$ cat src/rtl/arith_pkg.sv
// rtl/arith_pkg.sv - shared arithmetic datapath constants and types
package arith_pkg;

    localparam int WIDTH_8  = 8;
    localparam int BITCNT_W = 3;

    typedef enum logic [1:0] {
        IDLE  = 2'd0,
        SHIFT = 2'd1,
        DONE  = 2'd2
    } state_t;

endpackage

$ cat src/rtl/full_subtractor.sv
// rtl/full_subtractor.sv - one-bit combinational full subtractor
module full_subtractor (
    input  logic a,
    input  logic b,
    input  logic bin,
    output logic d,
    output logic bout
);

    assign d    = a ^ b ^ bin;
    assign bout = (~a & b) | (~(a ^ b) & bin);

endmodule

$ cat src/rtl/eight_bit_serial_subtractor_with_enable.sv
// rtl/eight_bit_serial_subtractor_with_enable.sv - bit-serial a - b - bin0, LSB first
module eight_bit_serial_subtractor_with_enable
    import arith_pkg::*;
#(
    parameter int WIDTH = WIDTH_8
) (
    input  logic             clk,
    input  logic             reset,
    input  logic             start,
    input  logic             enable,
    input  logic [WIDTH-1:0] a,
    input  logic [WIDTH-1:0] b,
    input  logic             bin0,
    output logic [WIDTH-1:0] diff,
    output logic             bout8,
    output logic             busy,
    output logic             done
);

    localparam logic [BITCNT_W-1:0] LAST_BIT = BITCNT_W'(WIDTH - 1);

    state_t              state;
    state_t              state_nx;
    logic [WIDTH-1:0]    sha;
    logic [WIDTH-1:0]    shb;
    logic [WIDTH-1:0]    res;
    logic [WIDTH-1:0]    res_nx;
    logic                borrow;
    logic [BITCNT_W-1:0] bitcnt;
    logic                cell_d;
    logic                cell_bout;

    full_subtractor u_fs (
        .a    (sha[0]),
        .b    (shb[0]),
        .bin  (borrow),
        .d    (cell_d),
        .bout (cell_bout)
    );

    // Difference bits enter at the MSB so the result is aligned after WIDTH shifts.
    assign res_nx = {cell_d, res[WIDTH-1:1]};

    always_comb begin
        state_nx = state;
        case (state)
            IDLE:    if (start) state_nx = SHIFT;
            SHIFT:   if (enable && bitcnt == LAST_BIT) state_nx = DONE;
            DONE:    state_nx = IDLE;
            default: state_nx = IDLE;
        endcase
    end

    always_ff @(posedge clk) begin
        if (reset) begin
            state  <= IDLE;
            sha    <= '0;
            shb    <= '0;
            res    <= '0;
            borrow <= 1'b0;
            bitcnt <= '0;
            diff   <= '0;
            bout8  <= 1'b0;
        end else begin
            state <= state_nx;
            case (state)
                IDLE: begin
                    if (start) begin
                        sha    <= a;
                        shb    <= b;
                        res    <= '0;
                        borrow <= bin0;
                        bitcnt <= '0;
                    end
                end
                SHIFT: begin
                    if (enable) begin
                        sha    <= sha >> 1;
                        shb    <= shb >> 1;
                        res    <= res_nx;
                        borrow <= cell_bout;
                        bitcnt <= bitcnt + 1'b1;
                        if (bitcnt == LAST_BIT) begin
                            diff  <= res_nx;
                            bout8 <= cell_bout;
                        end
                    end
                end
                default: ;
            endcase
        end
    end

    assign busy = (state == SHIFT);
    assign done = (state == DONE);

endmodule

$ cat config.mk
export PLATFORM = asap7
export DESIGN_NAME = eight_bit_serial_subtractor_with_enable
export DESIGN_NICKNAME = d
export VERILOG_FILES = /design/src/rtl/arith_pkg.sv /design/src/rtl/full_subtractor.sv /design/src/rtl/eight_bit_serial_subtractor_with_enable.sv
export SDC_FILE = /design/constraint.sdc
export NUM_CORES = 1
export LEC_CHECK = 0
export BUFFER_PORTS_ARGS = -buffer_cell BUFx2_ASAP7_75t_R
export CAP_MARGIN = 20
export CORE_UTILIZATION = 55
export CORNER = TC
export DETAILED_ROUTE_END_ITERATION = 16
export GPL_TIMING_DRIVEN = 0
export HOLD_SLACK_MARGIN = 8.0
export PLACE_DENSITY = 0.8
export SYNTH_ARGS = -nofsm -noshare
export SYNTH_HDL_FRONTEND = slang
export SYNTH_SLANG_ARGS = --single-unit
$ cat constraint.sdc
# times in ps, capacitances in fF
create_clock -name clk -period 290 [get_ports clk]
set_clock_uncertainty 10 [all_clocks]
set_input_delay 0 -clock clk [delete_from_list [all_inputs] [get_ports clk]]
set_output_delay 0 -clock clk [all_outputs]
set_load 2 [all_outputs]
# Yosys cells after proc, flatten, opt, wreduce, memory -nomap -nowiden
# Index checks and enable logic that the tools add are counted.
[totals]
reg_bits = 39
input_bits = 21
[classes]
n_addsub = 1
eq_ne = 6
n_mux = 18
bitwise_logic = 7
n_reduce_logical = 6
[ops]
columns = ["op", "n"]
rows = [
  ["8-bit two-way mux", 6],
  ["8-bit case mux with 2 select lines", 3],
  ["3-bit two-way mux", 2],
  ["3-bit case mux with 2 select lines", 1],
  ["3-bit AND reduction", 2],
  ["2-bit two-way mux", 2],
  ["2-bit inequality test, second input constant", 2],
  ["2-bit case mux with 2 select lines", 1],
  ["3-bit by 1-bit adder with 3-bit output, second input constant", 1],
  ["3-bit equality test, second input constant", 1],
  ["1-bit bitwise AND", 2],
  ["2-bit by 1-bit equality test with 1-bit output, second input constant", 1],
  ["2-bit equality test, second input constant", 1],
  ["2-bit logical NOT", 1],
  ["1-bit two-way mux", 2],
  ["2-bit by 1-bit inequality test with 1-bit output, second input constant", 1],
  ["1-bit inverter", 2],
  ["1-bit case mux with 2 select lines", 1],
  ["2-bit AND reduction", 1],
  ["2-bit nonzero test", 1],
  ["1-bit XOR", 2],
  ["1-bit logical AND", 1],
  ["1-bit OR", 1],
]

# Longest topological paths before layout
# Gate-level depths: netlist of the first run.
[depth]
depth_word = 6
ltp_mapped = 7

# Cells and area by module
# A second synthesis of the first run with hierarchy kept.
[unflattened]
hier_cells = 219
hier_area_um2 = 26.842
[modules_own_cells]
columns = ["module", "n_inst", "cells_per_inst", "area_each_um2", "seq_area_each_um2"]
rows = [
  ["eight_bit_serial_subtractor_with_enable", 1, 216, 26.492, 11.081],
  ["full_subtractor", 1, 3, 0.350, 0.000],
]

# Worst setup path after synthesis of the first run
# Ideal clock, no wire load.
[synth_path]
kind = "register to register"
start = "register state[0]"
end = "register sha[1]"
setup_time_ps = 20.9
arrival_ps = 202.8
t_required_ps = 259.1
path_slack_ps = 56.3
path_stages_with_launch = 6
path_cell_list = "DFFHQNx1 INVx1 AND2x2 BUFx2 AO221x1 AOI21x1"
[synth_via]
elab_chain_cells = 3
word_cells_on_any_way = 7
[synth_lines]
columns = ["item", "line", "text"]
rows = [
  ["start: declaration", "eight_bit_serial_subtractor_with_enable.sv:22", "state_t state;"],
  ["start signal: assignment", "eight_bit_serial_subtractor_with_enable.sv:65", "state <= state_nx;"],
  ["2-bit by 1-bit equality test with 1-bit output / 2-bit logical NOT (equally long branches)", "eight_bit_serial_subtractor_with_enable.sv:66", "case (state)"],
  ["2-bit inequality test (no source line) / 2-bit nonzero test (equally long branches)", "n/a", ""],
  ["3-bit AND reduction (no source line)", "n/a", ""],
  ["end signal: assignment", "eight_bit_serial_subtractor_with_enable.sv:78", "sha <= sha >> 1;"],
  ["end: declaration", "eight_bit_serial_subtractor_with_enable.sv:24", "logic [WIDTH-1:0] sha;"],
]
# Several ways; a longest one is shown, not always the timed one.
# A chain may end at the register's enable or synchronous reset.

# Final worst setup path of the first run
# Same ends and word-level chain as after synthesis.

==> results.txt, run 1 <==
- The startpoint identified for the worst register-to-register timing path is state[0]$_SDFFE_PP0P_.
- Count of antenna diodes in the layout: 0
- R2r endpoint: sha[1]$_SDFFE_PP0P_
- The worst path needs 263 ps of the cycle, external delays included.
- In the routed design, unresolved DRC markers number 0.
- Number of violations reported at the end of detailed-routing iteration 0: 31
* Signed area change from the synthesized netlist to the final layout: 36.4%
- Fraction of final layout cells sized beyond drive strength 1: 45.4%
* Source-to-sink clock delay at the later pin of the worst-skew pair: 52 ps
- For this run, global-route usage on M3 was measured as 17.6%.
* Post-synth top area cell: DFFHQNx1_ASAP7_75t_R
* Highest net fanout along the worst path: 10
- Clock-pin slew on the worst setup and hold paths: 33 ps
* IO Port Bufs: 29
- Critical-path top delay cell: DFFHQNx1_ASAP7_75t_R
- The final layout contains 292 nets.
- Ports: 32
- DP HPWL: 328 um
- After floorplanning, the core was divided into 24 placement rows.
- Setup slack on the worst reg-to-reg path comes out at 27 ps.
* Warnings from Yosys: 1
- Timing would allow up to 3800 MHz.
- H-Tree Depth: 2
- Status: completed
- Static leakage power: 27.1 nW
- Total congestion overflow: 0
* Height of the die: 8.57 um
- Headroom to the max-slew limit came out at 78.7%.
- Number of clock sinks: 38
- Walking the worst path, the cells encountered are INVx1 -> AND2x2 -> BUFx2 -> AO221x1 -> AOI21x1.
* Unrepaired setup endpoints after global routing: false
- STA puts the critical path data arrival time at 291 ps.
* Flip-flop and latch count after synthesis: 38
* Post-Synthesis Net Count: 196
- TritonCTS buffer count: 5
- Seq/Total Area, Yosys: 46.6%
- The global routing stage identified its most utilized layer as M3.
- The design draws 0.311 mW.
* Required arrival time at the worst endpoint: 318 ps
- Routed wirelength normalized by instance count: 1.52 um
- Routed Antenna Nets: 0
- The final count of hold timing violations is 0.
* Type of element capturing the critical path: register
* Hold path depth: 6
- Startpoint of the most critical setup path: state[0]$_SDFFE_PP0P_
- Setup-violating endpoint count in the final report: 0
- Ratio of final minimum period to clock period: 90.6%
* Setup TNS after final layout: 0 ps
* Maximum number of pins on one net before global-route repair: 12
- Worst reg2reg path depth: 5
* Count of final max-slew check failures: 0
- Maximum root-to-sink buffer count: 2
- Die area: 73.5 um^2
- In this run the power density over the cells is 9600 nW/um^2.
* Netlist Area Pre-Place: 23.8 um^2
* Worst vdd rail ir drop: 2.40 mV
* Global placer's final weighted congestion: 0.486
- Routed WL: 485 um
* Floorplan core area: 42.3 um^2
* Number of standard cells after synthesis: 174
- Root buffer cell: BUFx2_ASAP7_75t_R
- Global-route track usage on M4: 2.47%
- Worst hold path class: in -> reg
- The first global-routing pass estimated 817 um of wire.
- The top cell type by area accounts for 46.6% of the synthesized area.
- In the routed layout, each cell is associated on average with a via count of 6.19.
- Actual transition at the worst max-transition pin: 68.1 ps
* Syn Area/Cell: 0.137 um^2
- Post-synthesis cell type count: 23
* Launch point of the worst hold path: a[0]
- Hold worst-path end: sha[0]$_SDFFE_PP0P_
- Global routing used 8.48% of the available tracks.
- Cell types occupying the most area after synthesis: DFFHQNx1_ASAP7_75t_R, AO221x1_ASAP7_75t_R, AOI21x1_ASAP7_75t_R
* Total number of vias: 1,974
* Maximum Capacitance Violations: 0
- M2 usage: 17.3%
- The worst setup path is of the reg -> reg kind.
- Pre-antenna DRT Iters: 4
- In this run the post-CTS setup repair buffer count came out at 0.
- Effective utilization at floorplan: 56.1%
* Number of inserted filler cells in the final layout: 218
- Measured along the x axis, the die boundary spans 8.57 um.
* Worst slack on hold paths: 10.7 ps
* Number of global-route vias before repair: 1,917
- STA classifies the critical path startpoint as a register.
* Delay of the slowest critical-path stage: 73 ps
* Clock tree from TritonCTS: done
## kinds of logic (layout without fill, tap and decap cells)
logic type	Yosys count	in the layout	synth area share, %
AO/OA/AOI/OAI	55	55	27.8
buffers and inverters	44	141	11.0
flip-flops	38	38	46.6
AND/OR/NAND/NOR	36	36	13.7
adder cells (fa/ha/maj)	1	1	0.859
## metal layers
| metal | part of all wire (%) | routed length, um | vias up |
|---|---|---|---|
| M7 | 0 | 0 | - |
| M3 | 52 | 250 | 128 |
| M2 | 33 | 162 | 1026 |
| M5 | 5.6 | 27 | 0 |
| M4 | 9.1 | 44 | 27 |
| M6 | 0 | 0 | 0 |
| M1 | - | - | 793 |
## power breakdown
| part | internal (mW) | total (mW) | switching, mW |
|---|---|---|---|
| sequential | 0.163 | 0.168 | 0.00519 |
| clock | 0.0415 | 0.0905 | 0.0489 |
| combinational | 0.0276 | 0.0526 | 0.0250 |
| total | 0.232 | 0.311 | 0.0791 |
## registers in the layout, indices dropped and copies added (netlist names)
register,count
sha,8
diff,8
bitcnt,3
res,7
state,2
borrow,1
bout8,1
shb,8
## cells in the mapped netlist
| cell | n |
|---|---|
| DFFHQNx1_ASAP7_75t_R | 38 |
| INVx1_ASAP7_75t_R | 31 |
| AOI21x1_ASAP7_75t_R | 17 |
| AO221x1_ASAP7_75t_R | 14 |
| AND3x1_ASAP7_75t_R | 10 |
| NOR2x1_ASAP7_75t_R | 10 |
| AO32x1_ASAP7_75t_R | 9 |
| AO21x1_ASAP7_75t_R | 8 |
| BUFx2_ASAP7_75t_R | 8 |
| AND2x2_ASAP7_75t_R | 6 |
| BUFx6f_ASAP7_75t_R | 4 |
| NAND2x1_ASAP7_75t_R | 4 |
| OA211x2_ASAP7_75t_R | 4 |
| OR3x1_ASAP7_75t_R | 2 |
| AO33x2_ASAP7_75t_R | 1 |
| BUFx3_ASAP7_75t_R | 1 |
| FAx1_ASAP7_75t_R | 1 |
| NOR3x1_ASAP7_75t_R | 1 |
| OA21x2_ASAP7_75t_R | 1 |
| OAI21x1_ASAP7_75t_R | 1 |
| OR2x2_ASAP7_75t_R | 1 |
| OR4x1_ASAP7_75t_R | 1 |
| OR5x1_ASAP7_75t_R | 1 |
## layout make-up
| cell class | instances | area (um^2) | area share, % |
|---|---|---|---|
| inverter | 31 | 1.36 | 4.18 |
| clock buffer | 8 | 0.758 | 2.34 |
| buffer | 13 | 1.25 | 3.87 |
| sequential | 38 | 11.1 | 34.2 |
| multi-input combinational | 92 | 10.1 | 31.1 |
| tap | 48 | 1.40 | 4.32 |
| timing repair buffer | 89 | 6.49 | 20.0 |
## layout by cell type (no fill, tap or decap), drive strengths merged
cell type  Yosys  layout
DFFHQN        38      38
NOR2          10      10
AO21           8       8
NOR3           1       1
OA21           1       1
OR4            1       1
FA             1       1
NAND2          4       4
INV           31      31
OR5            1       1
BUF           13     110
AO33           1       1
OR3            2       2
OR2            1       1
AO32           9       9
AND2           6       6
AOI21         17      17
AND3          10      10
OA211          4       4
AO221         14      14
OAI21          1       1
## stage by stage
step / utilization, % / std cells / setup slack [ps] / cell area (um^2)
floorplan: - / 174 / 56.3 / 23.8
global placement: 64.4 / 251 / 39.0 / 27.3
detailed placement: 64.4 / 251 / 32.1 / 27.3
CTS: 76.5 / 319 / 29.3 / 32.4
global route: 76.5 / 319 / 18.2 / 32.4
finish: 76.5 / 319 / 27.2 / 32.4
## repair_timing
action,in CTS,in global routing
endpoints found under the hold margin,32,0
resized for setup,0,0
hold buffers,60,0
## worst max path at each step
stage	to	slack, ps	cells past startpoint
2_1_floorplan	sha[1]$_SDFFE_PP0P_	56	5
3_3_place_gp	sha[0]$_SDFFE_PP0P_	39	5
3_5_place_dp	sha[6]$_SDFFE_PP0P_	32	5
4_1_cts	sha[6]$_SDFFE_PP0P_	29	5
5_1_grt	sha[1]$_SDFFE_PP0P_	18	5
6_report	sha[1]$_SDFFE_PP0P_	27	5
## worst max-delay path, delay by kind of cell, from the launching register on
kind | cells | cell delay [ps]
AOI/OAI and AO/OA | 2 | 53
buffers and inverters | 2 | 70
DFF | 1 | 73
and+or+nand+nor | 1 | 41
(Power assumes the default switching activity.)
==> run 2: changes to the inputs <==
--- a/config.mk
+++ b/config.mk
@@ -12,7 +12,7 @@
 export DETAILED_ROUTE_END_ITERATION = 16
 export GPL_TIMING_DRIVEN = 0
 export HOLD_SLACK_MARGIN = 8.0
-export PLACE_DENSITY = 0.8
+export PLACE_DENSITY_LB_ADDON = 0.3
 export SYNTH_ARGS = -nofsm -noshare
 export SYNTH_HDL_FRONTEND = slang
 export SYNTH_SLANG_ARGS = --single-unit
==> run 2 against run 1 <==
Worst hold slack improved by 0.23 ps; power rose by 0.50%; highest routed layer unchanged; critical path type unchanged; sequential power hardly changed; critical endpoint is now sha[0]$_SDFFE_PP0P_; utilization grew 0.17 points.
==> results.txt, run 2 (synthesis results as in run 1) <==
* Status: completed
- Global placer's final weighted congestion: 0.480 (-1.3%)
- Delay of the slowest critical-path stage: 73 ps (about the same)
- Post-DR vias/cell: 6.18 (-0.16%)
- The routed length on M2 came to 159 um (-1.9%).
- The achievable frequency was 3850 MHz (+1.1%).
* Part of the power in registers: 53.7% (-0.3 points)
- The total length of routed wires is 489 um (+0.82%).
* IO Port Bufs: 29 (unchanged)
- The setup TNS is 0 ps (unchanged).
- Maximum Capacitance Violations: 0 (unchanged)
* Leading cell types in the layout, fill and taps excluded: BUFx2_ASAP7_75t_R, DFFHQNx1_ASAP7_75t_R, INVx1_ASAP7_75t_R
- The worst slew slack as a fraction of its limit is 78.6% (-0.099 points).
* Number of standard-cell rows in the floorplan: 24 (unchanged)
- Registers with the highest flip-flop counts: diff x8, sha x8, shb x8
- The cell family contributing the most delay on the critical path is flip-flops.
- Routed Antenna Nets: 0 (unchanged)
- Slack of the worst reg-to-reg path: 30 ps (+3 ps)
- Number of clock sinks: 38 (unchanged)
- Switching power share of the total: 25.8% (+0.33 points)
* Effective utilization at floorplan: 56.1% (unchanged)
- Relative to the synthesized area, the layout overhead comes to 36.7%.
- Unrepaired setup endpoints after global routing: false
* Ports: 32 (unchanged)
* Fraction of final layout cells sized beyond drive strength 1: 45.6% (+0.20 points)
- The post-route clock period utilization was 89.6% (-0.99 points).
- The critical path required time was 320 ps (about the same).
- The net count of the finished layout came to 293 (+0.34%).
- The area enclosed by the die boundary came to 73.5 um^2 (unchanged).
- STA classifies the critical path startpoint as a register.
- The total via count after detailed routing was 1,977 (+0.15%).
- TritonCTS buffer count: 5 (unchanged)
- Floorplan core area: 42.3 um^2 (unchanged)
- Type of element capturing the critical path: register
* Number of endpoints with negative hold slack in the final report: 0 (unchanged)
- The level count of the clock H-tree is 2 (unchanged).
* Commonest non-fill, non-tap cell in the layout: BUFx2_ASAP7_75t_R
- The total global-route track usage is 8.61% (+0.12 points).
- The root buffer cell chosen for the clock tree is BUFx2_ASAP7_75t_R.
* Internal: 0.232 mW (about the same)
* Total congestion overflow: 0 (unchanged)
- Final worst path period need: 260 ps (-2.87 ps)
- The slew at the pin with the worst max-slew slack was 68.4 ps (+0.318 ps).
- The average wire per standard cell is 1.53 um (+0.51%).
- Horizontal extent of the die: 8.57 um (unchanged)
* Setup-violating endpoint count in the final report: 0 (unchanged)
- Maximum number of pins on one net before global-route repair: 12 (unchanged)
- Highest net fanout along the worst path: 10 (unchanged)
* M4 WL: 42 um (-4.5%)
- Count of final max-slew check failures: 0 (unchanged)
- Critical-path top delay cell: DFFHQNx1_ASAP7_75t_R
* Part of the power in combinational logic: 16.9% (about the same)
* Worst hold path class: in -> reg
- The number of buffers on the longest clock path came to 2 (unchanged).
* Clock-pin slew on the worst setup and hold paths: 35 ps (+2 ps)
- The number of DRC markers after the initial detailed-route iteration came to 62 (+100%).
* Power per Cell Area: 9630 nW/um^2 (+0.28%)
- Worst vdd rail ir drop: 2.56 mV (+6.7%)
- The power share of the clock group came to 29.4% (+0.3 points).
- The routed wire length on M3 was 259 um (+3.6%).
- The number of diodes added for antenna fixing came to 0 (unchanged).
- The arrival time at the worst endpoint was 290 ps (-2 ps).
* Remaining design rule violation count: 0 (unchanged)
* Number of global-route vias before repair: 2,007 (+4.7%)
- Walking the worst path, the cells encountered are INVx1 -> AND2x2 -> BUFx2 -> AO221x1 -> AOI21x1.
- The floorplan die height is 8.57 um (unchanged).
- Type of the setup path with the least slack: reg -> reg
- The wire length of the first global-routing pass is 835 um (+2.2%).
- The clock latency on the worst-skew pair is 53 ps (about the same).
* DP HPWL: 323 um (-1.5%)
- The switching power was 0.0805 mW (+1.8%).
- Total power: 0.313 mW (+0.50%)
* Clock tree from TritonCTS: done
- Static leakage power: 27.1 nW (+0.25%)
* Pre-antenna DRT Iters: 4 (unchanged)
* CP bufs+invs: 2 (unchanged)
[run 2: metal layers]
metal	global-route usage (%)	part of all wire, %	up-vias
M4	2.63	8.6	32
M3	18.4	53	125
M5	3.74	5.7	0
M6	0	0	0
M1	-	-	795
M7	0	0	-
M2	16.8	33	1025
[run 2: path summary, 6_finish.rpt]
| kind | cells past startpoint | from | endpoint |
|---|---|---|---|
| min reg2reg | 1 | shb[5]$_SDFFE_PP0P_ | shb[5]$_SDFFE_PP0P_ |
| min | 5 | a[5] | sha[5]$_SDFFE_PP0P_ |
| max reg2reg | 5 | state[0]$_SDFFE_PP0P_ | sha[0]$_SDFFE_PP0P_ |
| max | 5 | state[0]$_SDFFE_PP0P_ | sha[0]$_SDFFE_PP0P_ |
[run 2: final cells by class]
class	count	area (um^2)
Sequential cell	38	11.1
Multi-Input combinational cell	92	10.1
Fill cell	188	9.86
Timing Repair Buffer	90	6.56
Tap cell	48	1.40
Inverter	31	1.36
Buffer	13	1.25
Clock buffer	8	0.758
[run 2: worst register-to-register path, stage delays in order (launching register included)]
cell and delay, ps:
DFFHQNx1_ASAP7_75t_R 73, INVx1_ASAP7_75t_R 36, AND2x2_ASAP7_75t_R 41, BUFx2_ASAP7_75t_R 34, AO221x1_ASAP7_75t_R 39, AOI21x1_ASAP7_75t_R 14
[run 2: timing repair]
item | 4_1_cts | 5_1_grt
endpoints found under the hold margin | 33 | 0
hold buffers | 61 | 0
setup buffers | 0 | 0
resized for setup | 0 | 0
setup endpoints to repair | 0 | 0
[run 2: power groups by stage]
stage	Sequential (mW)	Clock (mW)	Combinational (mW)
6_report	0.168	0.0920	0.0527
5_1_grt	0.168	0.0959	0.0552
4_1_cts	0.168	0.0913	0.0521
3_5_place_dp	0.175	0	0.0388
3_3_place_gp	0.175	0	0.0381
2_1_floorplan	0.174	0	0.0307
[run 2: through the flow]
step	utilization, %	std cells	hold slack (ps)	instance area (um^2)	worst slack (ps)
global placement	64.4	251	17.5	27.3	38.7
global route	76.7	320	8.74	32.5	19.2
detailed placement	64.4	251	17.8	27.3	33.9
floorplan	-	174	0.432	23.8	56.3
finish	76.7	320	10.9	32.5	30.0
CTS	76.7	320	10.4	32.5	29.9
==> run 3: changes to the inputs <==
--- a/config.mk
+++ b/config.mk
@@ -6,8 +6,7 @@
 export NUM_CORES = 1
 export LEC_CHECK = 0
 export BUFFER_PORTS_ARGS = -buffer_cell BUFx2_ASAP7_75t_R
-export CAP_MARGIN = 20
-export CORE_UTILIZATION = 55
+export CORE_UTILIZATION = 60
 export CORNER = TC
 export DETAILED_ROUTE_END_ITERATION = 16
 export GPL_TIMING_DRIVEN = 0
==> constraint.sdc (replaced) <==
# times in ps, capacitances in fF
create_clock -name clk -period 320 [get_ports clk]
set_clock_uncertainty 10 [all_clocks]
set_input_delay 0 -clock clk [delete_from_list [all_inputs] [get_ports clk]]
set_output_delay 0 -clock clk [all_outputs]
set_load 2 [all_outputs]
==> run 3 against run 2 <==
Routed wire length increased by 9.2%; clock power decreased by 9.0%; first-iteration DRC count increased by 45%; global-route usage increased by 1.7 points; critical path type unchanged; critical endpoint is now sha[6]$_SDFFE_PP0P_; highest routed layer unchanged.
==> results.txt, run 3 (synthesis results as in run 1) <==
- Status: completed
- Setup repair after global routing left no endpoint under its margin.
- The detailed-routing iteration count for the pre-antenna-repair pass was 3 (-1).
- The overall overflow remaining after global route is 0 (unchanged).
- The worst setup timing slack at the placement stage came to 64.4 ps (+30.5 ps).
- Total power: 0.284 mW (-9.1%)
* Remaining design rule violation count: 0 (unchanged)
- Top achievable clock speed: 3750 MHz (-2.6%)
- Post-DP Area: 27.2 um^2 (-0.21%)
- The clock buffer count from CTS was 5 (unchanged).
* Hold path depth: 6 (+1)
- The total length of routed wires is 534 um (+9.2%).
- M4 WL: 52 um (+24%)
- Startpoint of the most critical setup path: state[0]$_SDFFE_PP0P_
- The setup TNS came to 0 ps (unchanged).
- Number of violations reported at the end of detailed-routing iteration 0: 90 (+45%)
* Actual transition at the worst max-transition pin: 69.1 ps (+0.648 ps)
* Worst slack on hold paths: 10.0 ps (-0.933 ps)
* Ports: 32 (unchanged)
- The total via count after detailed routing came to 2,054 (+3.9%).
- Maximum Capacitance Violations: 0 (unchanged)
- The design area is 32.3 um^2 (-0.63%).
- Number of global-route vias before repair: 1,988 (-0.95%)
- The number of cells on the worst reg-to-reg path is 5 (unchanged).
- Final worst-path setup slack: 53.2 ps (+23.2 ps)
- Registers with the highest flip-flop counts: diff x8, sha x8, shb x8
- The final-report max-slew violation count came to 0 (unchanged).
* Power per Cell Area: 8810 nW/um^2 (-8.5%)
* Number of standard-cell rows in the floorplan: 23 (-4.2%)
- The M2 usage came to 19.5% (+2.7 points).
- The number of nets still failing antenna checks after routing was 0 (unchanged).
- Compared with the post-synthesis result, the final layout area differs by 35.8%.
* Amount of wire on M3 after detailed routing: 294 um (+14%)
- Final worst path period need: 267 ps (+6.81 ps)
* Horizontal extent of the die: 8.29 um (-3.3%)
- The arrival time at the worst endpoint is 296 ps (+7 ps).
* Fraction of final layout cells sized beyond drive strength 1: 45.2% (-0.40 points)
* Effective utilization at floorplan: 61.1% (+5.0 points)
- The area enclosed by the die boundary was 68.8 um^2 (-6.4%).
- Worst vdd rail ir drop: 3.39 mV (+33%)
* Global-route usage over all layers: 10.3% (+1.7 points)
- Number of inserted filler cells in the final layout: 184 (-2.1%)
- Static leakage power: 27.0 nW (-0.50%)
- The routed length on M2 was 162 um (+1.9%).
- STA classifies the critical path startpoint as a register.
- The core utilization of the finished layout came to 83.0% (+6.3 points).
- Rel. slew slack: 78.4% (-0.20 points)
- The critical path required time is 350 ps (+30 ps).
- The number of buffers on the longest clock path came to 2 (unchanged).
* Layout Nets: 291 (-0.68%)
- Count of antenna diodes in the layout: 0 (unchanged)
- Global routing's busiest layer: M3
* H-Tree Depth: 2 (unchanged)
* First-pass GRT wire length: 882 um (+5.6%)
- GR Layer Usage M3: 23.3% (+4.9 points)
- IO Port Bufs: 29 (unchanged)
* Number of endpoints with negative hold slack in the final report: 0 (unchanged)
* Ratio of final minimum period to clock period: 83.4% (-6.3 points)
- The tree is rooted in a BUFx2_ASAP7_75t_R.
- The clock-pin slew on the worst setup and hold paths is 34 ps (about the same).
* Global placer's final weighted congestion: 0.492 (+2.5%)
* Post-DR vias/cell: 6.50 (+5.2%)
* Worst flop-to-flop path startpoint: state[0]$_SDFFE_PP0P_
- Type of the setup path with the least slack: reg -> reg
- The floorplan die height came to 8.29 um (-3.3%).
- The pin count of the biggest net entering global routing was 12 (unchanged).
- The CTS sink count was 38 (unchanged).
* Routed wirelength normalized by instance count: 1.69 um (+11%)
- Type of element capturing the critical path: register
- The clock latency on the worst-skew pair came to 54 ps (about the same).
- DP HPWL: 321 um (-0.65%)
* Worst hold path class: in -> reg
* Commonest non-fill, non-tap cell in the layout: BUFx2_ASAP7_75t_R
- Setup-violating endpoint count in the final report: 0 (unchanged)
- TritonCTS built the clock tree.
* Floorplan core area: 38.9 um^2 (-8.1%)
- The global routing usage on M4 was 2.80% (+0.17 points).
- The peak fanout along the critical path was 10 (unchanged).
- The worst hold path begins at a[6].
- The final standard cell count with taps included and fillers excluded came to 316 (-1.3%).
- Leading cell types in the layout, fill and taps excluded: BUFx2_ASAP7_75t_R, DFFHQNx1_ASAP7_75t_R, INVx1_ASAP7_75t_R
- Post-Place Cells: 249 (-0.80%)
-- run 3: cell types whose count changed in the layout (fill, tap and decap cells not counted), sizes merged --
cell	delta
BUF	-2
-- run 3: timing repair --
item / 4_1_cts / 5_1_grt
hold buffers: 59 / 0
hold endpoints to repair: 32 / 0
gates resized for setup: 0 / 0
setup buffers: 0 / 0
-- run 3: layout make-up --
cell class | count | area (um^2) | share of cell area, %
multi-input combinational | 92 | 10.1 | 31.2
buffer | 13 | 1.25 | 3.88
timing repair buffer | 88 | 6.42 | 19.9
tap | 46 | 1.34 | 4.16
inverter | 31 | 1.36 | 4.20
clock buffer | 8 | 0.758 | 2.35
sequential | 38 | 11.1 | 34.3
-- run 3: path summary, 6_finish.rpt --
check                   endpoint  slack [ps]
max          sha[6]$_SDFFE_PP0P_          53
min          sha[6]$_SDFFE_PP0P_          10
max reg2reg  sha[6]$_SDFFE_PP0P_          53
min reg2reg  borrow$_SDFFE_PP0P_          41
-- run 3: where the power goes --
group / internal (mW) / switching, mW
Clock: 0.0376 / 0.0461
Combinational: 0.0248 / 0.0233
Sequential: 0.148 / 0.00491
-- run 3: worst max-delay path, stage by stage (launching register included) --
cell                  delay, ps
DFFHQNx1_ASAP7_75t_R         75
INVx1_ASAP7_75t_R            37
AND2x2_ASAP7_75t_R           41
BUFx2_ASAP7_75t_R            34
AO221x1_ASAP7_75t_R          39
AOI21x1_ASAP7_75t_R          15
-- run 3: layer usage --
| layer | share of wire, % | up-vias |
|---|---|---|
| M1 | - | 791 |
| M2 | 30 | 1081 |
| M3 | 55 | 154 |
| M4 | 9.7 | 28 |
| M5 | 4.7 | 0 |
| M6 | 0 | 0 |
| M7 | 0 | - |
